<file path="src/rtl/logic_gate_pkg.sv">
// Shared definitions for the pipelined bitwise logic unit: the operation
// encoding and the single-bit gate evaluator used for every result bit.
package logic_gate_pkg;

  localparam int unsigned OP_W = 3;

  typedef enum logic [OP_W-1:0] {
    OP_NOT  = 3'b000,
    OP_AND  = 3'b001,
    OP_OR   = 3'b010,
    OP_XOR  = 3'b011,
    OP_NAND = 3'b100,
    OP_NOR  = 3'b101,
    OP_XNOR = 3'b110,
    OP_BUF  = 3'b111
  } logic_op_t;

  // Evaluated one bit at a time so the unit works for any operand width
  // without a fixed maximum or unused upper bits.
  function automatic logic logic_op_eval(input logic a, input logic b,
                                         input logic_op_t op);
    logic r;
    case (op)
      OP_NOT:  r = ~a;
      OP_AND:  r = a & b;
      OP_OR:   r = a | b;
      OP_XOR:  r = a ^ b;
      OP_NAND: r = ~(a & b);
      OP_NOR:  r = ~(a | b);
      OP_XNOR: r = ~(a ^ b);
      OP_BUF:  r = a;
      default: r = a;
    endcase
    return r;
  endfunction

endpackage

</file>
<file path="src/rtl/logic_gate_stage.sv">
// One valid/ready register slice. The slice loads whenever it is empty or
// its downstream neighbour is taking the current beat, so bubbles collapse.
module logic_gate_stage
  import logic_gate_pkg::*;
#(
  parameter int WIDTH = 8
) (
  input  logic             clk,
  input  logic             rst,
  input  logic             i_valid,
  input  logic [WIDTH-1:0] i_data,
  output logic             o_ready,
  output logic             o_valid,
  output logic [WIDTH-1:0] o_data,
  input  logic             i_ready
);

  logic             r_valid;
  logic [WIDTH-1:0] r_data;
  logic             w_ready;

  assign w_ready = !r_valid || i_ready;
  assign o_ready = w_ready;
  assign o_valid = r_valid;
  assign o_data  = r_data;

  // Slice register: reset empties it, otherwise load from upstream when ready.
  always_ff @(posedge clk) begin
    if (rst) begin
      r_valid <= 1'b0;
      r_data  <= '0;
    end else if (w_ready) begin
      r_valid <= i_valid;
      r_data  <= i_data;
    end
  end

endmodule

</file>
<file path="src/rtl/logic_gate_pipe.sv">
// WIDTH-bit bitwise logic unit: combinational op decode ahead of a STAGES-deep
// valid/ready register chain, plus a counter of completed output transfers.
// in_ready is combinational on out_ready through the ready chain.
module logic_gate_pipe
  import logic_gate_pkg::*;
#(
  parameter int WIDTH   = 8,
  parameter int STAGES  = 2,
  parameter int COUNT_W = 16
) (
  input  logic               clk,
  input  logic               rst,
  input  logic               in_valid,
  output logic               in_ready,
  input  logic [WIDTH-1:0]   in_a,
  input  logic [WIDTH-1:0]   in_b,
  input  logic [2:0]         in_op,
  output logic               out_valid,
  input  logic               out_ready,
  output logic [WIDTH-1:0]   out_data,
  output logic [COUNT_W-1:0] xfer_count
);

  logic_op_t          w_op;
  logic [WIDTH-1:0]   w_result;
  logic [STAGES:0]    w_valid;
  logic [STAGES:0]    w_ready;
  logic [WIDTH-1:0]   w_data [0:STAGES];
  logic [COUNT_W-1:0] r_xfer;

  assign w_op = logic_op_t'(in_op);

  // Result is formed before stage 0; the op code is not carried down the pipe.
  for (genvar g = 0; g < WIDTH; g++) begin : g_bit
    assign w_result[g] = logic_op_eval(in_a[g], in_b[g], w_op);
  end

  // Index 0 is the input side, index STAGES the output side of the chain.
  assign w_valid[0]      = in_valid;
  assign w_data[0]       = w_result;
  assign w_ready[STAGES] = out_ready;
  assign in_ready        = w_ready[0];

  for (genvar s = 0; s < STAGES; s++) begin : g_stage
    logic_gate_stage #(
      .WIDTH(WIDTH)
    ) u_stage (
      .clk    (clk),
      .rst    (rst),
      .i_valid(w_valid[s]),
      .i_data (w_data[s]),
      .o_ready(w_ready[s]),
      .o_valid(w_valid[s+1]),
      .o_data (w_data[s+1]),
      .i_ready(w_ready[s+1])
    );
  end

  assign out_valid  = w_valid[STAGES];
  assign out_data   = w_data[STAGES];
  assign xfer_count = r_xfer;

  // Count output handshakes, wrapping naturally; reset wins over a handshake.
  always_ff @(posedge clk) begin
    if (rst) begin
      r_xfer <= '0;
    end else if (out_valid && out_ready) begin
      r_xfer <= r_xfer + 1'b1;
    end
  end

endmodule

</file>
<file path="config.mk">
export PLATFORM = ihp-sg13g2
export DESIGN_NAME = logic_gate_pipe
export DESIGN_NICKNAME = d
export VERILOG_FILES = /design/src/rtl/logic_gate_pkg.sv /design/src/rtl/logic_gate_stage.sv /design/src/rtl/logic_gate_pipe.sv
export SDC_FILE = /design/constraint.sdc
export NUM_CORES = 1
export LEC_CHECK = 0
export BUFFER_PORTS_ARGS = -buffer_cell sg13g2_buf_2
export CORE_MARGIN = 24
export CORE_UTILIZATION = 55
export CTS_CLUSTER_DIAMETER = 80
export CTS_CLUSTER_SIZE = 6
export DETAILED_ROUTE_END_ITERATION = 10
export PLACE_DENSITY = 0.8
export SLEW_MARGIN = 25
export SYNTH_ARGS = -nofsm -noshare
export SYNTH_HDL_FRONTEND = slang
export SYNTH_SLANG_ARGS = --single-unit
export TNS_END_PERCENT = 5
</file>
<file path="constraint.sdc">
create_clock -name clk -period 1.3 [get_ports clk]
set_clock_uncertainty 0.1 [all_clocks]
set_input_delay 0.065 -clock clk [delete_from_list [all_inputs] [get_ports clk]]
set_output_delay 0.065 -clock clk [all_outputs]
set_load 0.05 [all_outputs]
</file>
==> impl_metrics.csv, run 1 <==
group,metric,value,unit
critical_path,cp-start-kind,"register",
cells_and_area,fin_util,71.07,%
critical_path,cp.arrival,1200,ps
min_path,hold_path_class,"in -> reg",
die,start_util,57.39,%
logic_synthesis,synth-seq-area-share,44.29,%
routing,routed_via_density,5.463,
die,n_tap_cell,0,
routing,ant_nets,0,
critical_path,critPathCaptureType,"register",
logic_synthesis,synthFlopType,"dfrbpq_1",
power_and_ir_drop,peakVddDrop,3.886,mV
routing,avgRoutedWirePerCell,20.31,um
die,dieWidth,130.7,um
clocking,cts_buffers,9,
clocking,cts_tree,"done",
routing,drc,0,
routing,drt_iter0_drc,108,
clocking,clockBufferDepth,2,
global_routing,grt_start_max_net_pins,9,
cells_and_area,area_delta_synth_final,23.83,%
die,io_pins,49,
routing,route.metal4.wl,97,um
logic_synthesis,synth_top_area_cell,"dfrbpq_1",
clocking,cts_max_level,3,
logic_synthesis,netlist_area,3761,sq um
routing,routed_wl,7230,um
critical_path,criticalPathCategory,"reg -> reg",
cells_and_area,seqCellArea,1671,sq um
timing,setup_viol,0,
logic_synthesis,synthMostInstantiatedCell,"dfrbpq_1",
cells_and_area,num-fill-cells,338,
global_routing,grt-ovfl-total,0,
global_routing,grt_use_total,5.804,%
timing,drv_fanout,0,
routing,vias,1945,
routing,wl_metal3,3150,um
clocking,clock_latency,220,ps
die,rows,21,
job,maxCapViolCount,0,
logic_synthesis,ys_seq_elements,34,
cells_and_area,nets,375,
logic_synthesis,netlist_instances,252,
power_and_ir_drop,p_per_area,478.2,nW/um^2
placed_design,gp_congestion,0.5326,
cells_and_area,multi_input_area,1805,sq um
timing,fin_crit_sh,92.35,%
global_routing,first_global_vias,1962,
cells_and_area,drive_above_1_share,18.26,%
critical_path,critical_path_required,1300,ps
die,dieArea,17080,sq um
timing,rsz0062_at_grt,"false",
critical_path,critPathMaxFanout,8,
logic_synthesis,synth.top_cell.area_share,44.29,%
min_path,min_path_cells,4,
logic_synthesis,syn_area_per_cell,14.93,sq um
cells_and_area,diodes,0,
global_routing,antenna_found_initial,0,
routing,drtPass1Iterations,4,
placed_design,dpl_worst_slack,76.17,ps
logic_synthesis,synthTopCellsByCount,"34 x dfrbpq_1, 25 x inv_1, 24 x a21oi_1, 24 x nor2_1, 22 x nand2_1",
timing,max_clock_freq,833.0,MHz
timing,slew_headroom,87.38,%
critical_path,r2r_cells,5,
timing,period_needed,1201,ps
clocking,clock_sinks,34,
logic_synthesis,synth_cell_types,28,
timing,setup_tns,0,ps
logic_synthesis,synth_warnings,1,
die,fp.dieH,130.7,um
routing,wl_metal2,3983,um
timing,finalHoldViolations,0,
logic_synthesis,netlist_top_cells_area,"dfrbpq_1 44%, a221oi_1 7.3%, a21oi_1 5.8%",
clocking,cts-root-buf,"buf_4",
clocking,cts.clk_slew.worst_paths,40,ps
timing,worstMarginPinSlew,316.4,ps
timing,fin_ws,99.45,ps
status,status,"complete, no violations",
global_routing,grt_pass1_wl,11500,um
placed_design,portBuffers,48,
timing,slew_viol_final,0,
power_and_ir_drop,leakagePower,137.4,nW
placed_design,hpwlAfterDp,5735,um
die,core,6554,sq um
-- registers in the layout, indices dropped and copies added, names as in the netlist --
signal and flops:
g_stage.u_stage.o_data 16, xfer_count 16, g_stage.u_stage.o_valid 2
-- cells by family after synthesis --
| kind of cell | share of synthesized area, % |
|---|---|
| AO/OA/AOI/OAI | 21.75 |
| XOR/XNOR | 3.859 |
| buffers and inverters | 7.526 |
| flip-flops | 44.29 |
| other | 0.1930 |
| AND/OR/NAND/NOR | 22.38 |
-- what timing repair did --
action,4_1_cts,5_1_grt
endpoints found under the setup margin,0,4
hold buffers,3,0
hold endpoints to repair,5,0
gates resized for setup,0,1
setup buffers,0,0
-- cell type report --
type	count	share of cell area, %
multi-input cells	177	38.76
tie cells	34	5.298
clock buffers	9	2.805
repair buffers	71	13.63
inverters	25	2.922
flip-flops and latches	34	35.88
clock inverters	6	0.7012
-- worst paths after layout --
kind | endpoint | start | slack [ps]
worst max-delay path | xfer_count[9] | xfer_count[3] | 100
worst min-delay path | xfer_count[1] | out_ready | 20
worst max register to register | xfer_count[9] | xfer_count[3] | 100
worst min register to register | g_stage[1].u_stage.o_data[0] | g_stage[1].u_stage.o_data[0] | 190
-- power by group --
| group | switching [W] | internal (W) |
|---|---|---|
| logic | 0.000142 | 0.0000940 |
| clock network | 0.000248 | 0.000267 |
| registers | 0.0000142 | 0.00146 |
| total | 0.000404 | 0.00182 |
-- metal layers --
metal | track usage, % | vias to the layer above | part of all wire, %
Metal5 | 0 | - | 0
Metal4 | 0 | 0 | 1.3
Metal3 | 8.738 | 33 | 44
Metal2 | 15.23 | 842 | 55
Metal1 | - | 1070 | -
-- critical path, stage by stage (launching register included) --
cell,delay [ps]
dfrbpq_1,240
and4_1,210
nand4_1,160
buf_2,150
or3_1,140
a21oi_1,70
-- per-stage QoR --
stage	hold slack (ps)	instances	total power (W)	cell area, sq um
finish	24.21	356	0.002227	4658
global route	25.87	356	0.002309	4658
CTS	15.94	356	0.002236	4656
detailed placement	143.6	338	0.001721	4443
global placement	143.8	338	0.001716	4443
floorplan	68.29	285	0.001641	4006
-- cells in the final DEF, fill, tap and decap left out, drive strengths merged --
cell type and instances:
tiehi 34, nor2 25, nand2b 12, nor3 1
a21o 15, xor2 6, and2 8, dfrbpq 34
xnor2 4, nand3 7, nand2 22, dlygate4sd3 3
or2 1, a21oi 24, nor2b 3, nand3b 1
nand4 6, a221oi 19, o21ai 10, nor4 1
buf 77, and4 3, or3 5, inv 31
a22oi 4
Note: power is estimated with default switching activity, not from simulation.
==> inputs of run 2 (changes only) <==
CORE_MARGIN = not set   (was 24)
GPL_TIMING_DRIVEN = 0   (was not set)
==> run 2 against run 1 <==
  * Die area decreased by 19%
  * Non-clock buffer count grew 14
  * Routed wire length is 6.0% higher
  * Flip-flop and latch count unchanged
  * Worst hold slack worse by 5.7 ps
  * Global-route usage increased by 2.3 points
  * Final cell count rose by 3.9%
  * Total power increased by 0.99%
  * Setup slack lost 54 ps
  * Sequential share of layout area shrank 1.2 points
  * Critical path depth up 2
==> impl_metrics.csv, run 2 (synthesis results as in run 1) <==
group,metric,value,unit
status,status,"complete, no violations",
placed_design,placed_cells,344,
job,maxCapViolCount,0,
clocking,cts_max_level,3,
power_and_ir_drop,switching_share,18.70,%
die,start_util,57.73,%
power_and_ir_drop,p_switching,0.0004207,W
timing,drv_fanout,0,
placed_design,hpwlAfterDp,5769,um
power_and_ir_drop,power_frac_comb,11.0,%
cells_and_area,final_area,4832,sq um
timing,setup_tns,0,ps
min_path,min_path_cells,3,
power_and_ir_drop,peakVddDrop,3.270,mV
routing,drtPass1Iterations,4,
critical_path,criticalPathCategory,"reg -> reg",
clocking,cts-root-buf,"buf_4",
die,rows,21,
timing,slew_headroom,85.24,%
min_path,holdPathEnd,"g_stage[0].u_stage.o_data[4]",
cells_and_area,num-fill-cells,305,
global_routing,grt_pass1_wl,12770,um
timing,period_needed,1255,ps
routing,vias,2009,
critical_path,reg2reg_from,"xfer_count[1]",
global_routing,grt_use_total,8.120,%
clocking,cts_tree,"done",
power_and_ir_drop,p_per_area,465.6,nW/um^2
global_routing,grt_start_max_net_pins,9,
cells_and_area,area_delta_synth_final,28.46,%
power_and_ir_drop,p_seq_share,65.5,%
global_routing,antenna_found_initial,0,
min_path,hold_path_class,"in -> reg",
routing,avgRoutedWirePerCell,20.71,um
die,dieArea,13850,sq um
routing,routed_wl,7662,um
critical_path,worstReg2RegEnd,"xfer_count[13]",
die,core,6516,sq um
placed_design,placed_area,4518,sq um
timing,worstMarginPinSlew,370.2,ps
clocking,clock_latency,220,ps
clocking,cts_buffers,9,
min_path,worstHoldStart,"in_op[1]",
critical_path,cp.arrival,1250,ps
routing,drt_iter0_drc,97,
cells_and_area,drive_above_1_share,20.27,%
timing,rsz0062_at_grt,"true",
cells_and_area,diodes,0,
timing,max_clock_freq,797.0,MHz
cells_and_area,final_cell_mix,"51 x buf_2, 34 x tiehi, 31 x inv_1, 28 x dfrbpq_1, 25 x buf_1",
global_routing,grt-ovfl-total,0,
cells_and_area,finalNonFillerCells,370,
timing,fin_crit_sh,96.52,%
die,n_tap_cell,0,
critical_path,critPathMaxFanout,8,
cells_and_area,nets,389,
critical_path,critical_path_required,1290,ps
cells_and_area,layout_commonest_cell,"buf_2",
power_and_ir_drop,p_int,0.001829,W
timing,setup_viol,0,
die,fp.dieH,117.7,um
die,io_pins,49,
critical_path,critPathCaptureType,"register",
critical_path,r2r_slack,50,ps
global_routing,first_global_vias,2159,
routing,routed_via_density,5.430,
clocking,cts.clk_slew.worst_paths,40,ps
timing,slew_viol_final,0,
routing,ant_nets,0,
critical_path,cp-start-kind,"register",
critical_path,r2r_cells,7,
power_and_ir_drop,clockPowerShare,23.4,%
timing,finalHoldViolations,0,
placed_design,portBuffers,46,
clocking,clockBufferDepth,2,
routing,drc,0,
power_and_ir_drop,leakagePower,133.5,nW
placed_design,gp_congestion,0.5069,
die,dieWidth,117.7,um
clocking,clock_sinks,34,
[run 2: cell types whose count changed in the layout (fill, tap and decap cells not counted), sizes merged]
cell / delta
buf: +14
[run 2: power groups by stage]
stage,clock network [W],logic [W],registers (W)
finish,0.000527,0.000248,0.00147
global route,0.000590,0.000276,0.00147
CTS,0.000538,0.000244,0.00147
detailed placement,0,0.000234,0.00149
global placement,0,0.000222,0.00149
floorplan,0,0.000123,0.00152
[run 2: repair_timing]
action | CTS | global route
setup buffers | 8 | 1
hold endpoints to repair | 5 | 0
hold buffers | 3 | 0
pin swaps | 4 | 3
endpoints found under the setup margin | 12 | 13
gates resized for setup | 5 | 7
[run 2: stage by stage]
| step | total power [W] | worst slack, ps | hold WS, ps | utilization, % |
|---|---|---|---|---|
| after global routing | 0.002341 | -17.83 | 11.17 | 74.16 |
| after detailed placement | 0.001726 | -213.3 | 137.4 | 69.34 |
| final | 0.002249 | 45.26 | 18.55 | 74.16 |
| after global placement | 0.001713 | 68.13 | 137.4 | 67.89 |
| after floorplan | 0.001641 | 51.93 | 68.29 | - |
| after CTS | 0.002255 | 4.330 | 4.876 | 73.63 |
[run 2: final cells by class]
type | count | area, sq um | area share, %
tie | 34 | 246.8 | 5.107
sequential | 34 | 1677 | 34.70
clock inverter | 6 | 32.66 | 0.6759
multi-input combinational | 177 | 1811 | 37.48
clock buffer | 9 | 130.6 | 2.704
inverter | 25 | 136.1 | 2.816
buffer | 15 | 147.0 | 3.042
timing repair buffer | 70 | 651.4 | 13.48
[run 2: how the worst max path moves through the flow]
stage,start,to,cells past startpoint
finish,xfer_count[1],xfer_count[13],7
global route,xfer_count[1],xfer_count[10],7
CTS,g_stage[1].u_stage.o_valid,g_stage[0].u_stage.o_data[5],8
detailed placement,g_stage[1].u_stage.o_valid,g_stage[0].u_stage.o_data[2],8
global placement,g_stage[1].u_stage.o_valid,xfer_count[10],6
floorplan,xfer_count[3],xfer_count[12],5
[run 2: worst max-delay path: stages (launching register included)]
cell and delay (ps):
dfrbpq_2 190, and4_1 170, buf_8 80, nand4_1 160, buf_4 140, buf_8 80, or3_1 130, a21oi_1 70
[run 2: routing by layer]
| layer | track usage, % | vias up | wire, um |
|---|---|---|---|
| Metal1 | - | 1108 | - |
| Metal2 | 18.88 | 872 | 3966 |
| Metal3 | 13.96 | 29 | 3567 |
| Metal4 | 0.2411 | 0 | 128 |
| Metal5 | 0 | - | 0 |
==> inputs of run 3 (changes only) <==
HOLD_SLACK_MARGIN = 0.08   (was not set)
==> run 3 against run 2 <==
  * Final cell count rose by 4.3%
  * Routed wire length rose by 5.2%
  * Flip-flop and latch count did not move
  * Global-route usage rose by 0.38 points
  * Combinational power rose by 14%
  * Core utilization rose by 4.1 points
  * Count of clock-buffer cells in the layout did not move
  * Register-to-register slack got worse by 30 ps
  * Setup slack got worse by 32 ps
  * Sequential power barely moved
  * Worst hold slack improved by 66 ps
  * Via count rose by 5.3%
==> impl_metrics.csv, run 3 (synthesis results as in run 1) <==
group,metric,value,unit
power_and_ir_drop,p_int,0.001856,W
cells_and_area,area_delta_synth_final,35.60,%
cells_and_area,final_cell_mix,"52 x buf_2, 34 x tiehi, 31 x inv_1, 30 x dfrbpq_1, 24 x nor2_1",
timing,setup_viol,0,
timing,max_clock_freq,777.4,MHz
die,fp.dieH,117.7,um
critical_path,cp.arrival,1280,ps
global_routing,grt_start_max_net_pins,9,
placed_design,gp_congestion,0.5069,
placed_design,placed_area,4518,sq um
cells_and_area,layout_commonest_cell,"buf_2",
global_routing,first_global_vias,2219,
critical_path,cp-start-kind,"register",
clocking,clock_latency,220,ps
job,maxCapViolCount,0,
routing,wl_metal2,4236,um
timing,slew_viol_final,0,
timing,rsz0062_at_grt,"true",
power_and_ir_drop,p_per_area,448.2,nW/um^2
die,dieArea,13850,sq um
routing,vias,2116,
global_routing,grt_use_total,8.498,%
routing,drtPass1Iterations,4,
power_and_ir_drop,switching_share,18.81,%
critical_path,criticalPathCategory,"reg -> reg",
critical_path,critical_path_required,1290,ps
placed_design,dpl_worst_slack,-213.3,ps
critical_path,r2r_slack,10,ps
min_path,hold_path_class,"in -> reg",
timing,fin_ws,13.73,ps
critical_path,critPathMaxFanout,8,
power_and_ir_drop,leakagePower,121.5,nW
die,start_util,57.73,%
status,status,"complete, no violations",
clocking,cts-root-buf,"buf_4",
power_and_ir_drop,p_switching,0.0004301,W
routing,drc,0,
clocking,clockBufferDepth,2,
routing,wl_metal3,3659,um
routing,routed_wl,8062,um
die,n_tap_cell,0,
timing,slew_headroom,83.73,%
die,core,6516,sq um
cells_and_area,final_area,5100,sq um
power_and_ir_drop,p_seq_share,64.5,%
die,dieWidth,117.7,um
power_and_ir_drop,clockPowerShare,23.2,%
routing,route.metal4.wl,166,um
clocking,clock_sinks,34,
placed_design,hpwlAfterDp,5769,um
timing,finalHoldViolations,0,
global_routing,antenna_found_initial,0,
timing,hold_ws,84.72,ps
placed_design,portBuffers,46,
global_routing,grt-ovfl-total,0,
clocking,cts_buffers,9,
clocking,cts.clk_slew.worst_paths,40,ps
clocking,cts_tree,"done",
timing,fin_crit_sh,98.94,%
cells_and_area,diodes,0,
cells_and_area,nets,405,
timing,worstMarginPinSlew,408.0,ps
die,io_pins,49,
routing,drt_iter0_drc,104,
routing,ant_nets,0,
routing,routed_via_density,5.482,
die,rows,21,
routing,avgRoutedWirePerCell,20.89,um
timing,period_needed,1286,ps
timing,drv_fanout,0,
timing,setup_tns,0,ps
power_and_ir_drop,peakVddDrop,2.440,mV
cells_and_area,drive_above_1_share,19.17,%
critical_path,critPathCaptureType,"register",
clocking,cts_max_level,3,
power_and_ir_drop,power_frac_comb,12.3,%
global_routing,grt_pass1_wl,13360,um
-- run 3: layer usage --
metal / vias up / track usage (%) / share of wire (%)
Metal1: 1142 / - / -
Metal2: 932 / 20.56 / 53
Metal3: 42 / 14.01 / 45
Metal4: 0 / 0.2411 / 2.1
Metal5: - / 0 / 0
-- run 3: timing repair --
| action | CTS | global route |
|---|---|---|
| setup buffers | 8 | 0 |
| endpoints found under the setup margin | 12 | 14 |
| gates resized for setup | 5 | 6 |
| gates cloned | 0 | 0 |
| hold buffers | 20 | 0 |
| pin swaps | 4 | 2 |
| endpoints found under the hold margin | 11 | 0 |
-- run 3: worst max-delay path, cell delays in order, from the launching register on --
cell and delay [ps]:
dfrbpq_2 200, and4_1 170, buf_8 80, nand4_1 180, buf_4 140, buf_8 80
or3_1 130, a21oi_1 70
-- run 3: stage by stage --
| stage | power, W | cells | util, % |
|---|---|---|---|
| finish | 0.002286 | 386 | 78.28 |
| global route | 0.002376 | 386 | 78.28 |
| CTS | 0.002286 | 386 | 77.89 |
| detailed placement | 0.001726 | 344 | 69.34 |
| global placement | 0.001713 | 331 | 67.89 |
| floorplan | 0.001641 | 285 | - |
-- run 3: path summary, 6_finish.rpt --
kind | start | end | depth (start not counted)
setup reg to reg | g_stage[1].u_stage.o_valid | xfer_count[13] | 7
hold / removal | in_a[6] | g_stage[0].u_stage.o_data[6] | 4
setup / recovery | g_stage[1].u_stage.o_valid | xfer_count[13] | 7
hold reg to reg | g_stage[1].u_stage.o_data[1] | g_stage[1].u_stage.o_data[1] | 2
-- run 3: area by class of cell --
| cell class | count | area (sq um) |
|---|---|---|
| Clock buffer | 9 | 130.6 |
| Timing Repair Buffer | 86 | 923.5 |
| Clock inverter | 6 | 32.66 |
| Sequential cell | 34 | 1673 |
| Tie cell | 34 | 246.8 |
| Inverter | 25 | 136.1 |
| Buffer | 15 | 147.0 |
| Fill cell | 289 | 1415 |
| Multi-Input combinational cell | 177 | 1811 |
-- run 3: power groups by stage --
stage	clock, W	sequential, W	combinational, W
6_report	0.000531	0.00147	0.000282
5_1_grt	0.000592	0.00147	0.000310
4_1_cts	0.000538	0.00147	0.000274
3_5_place_dp	0	0.00149	0.000234
3_3_place_gp	0	0.00149	0.000222
2_1_floorplan	0	0.00152	0.000123
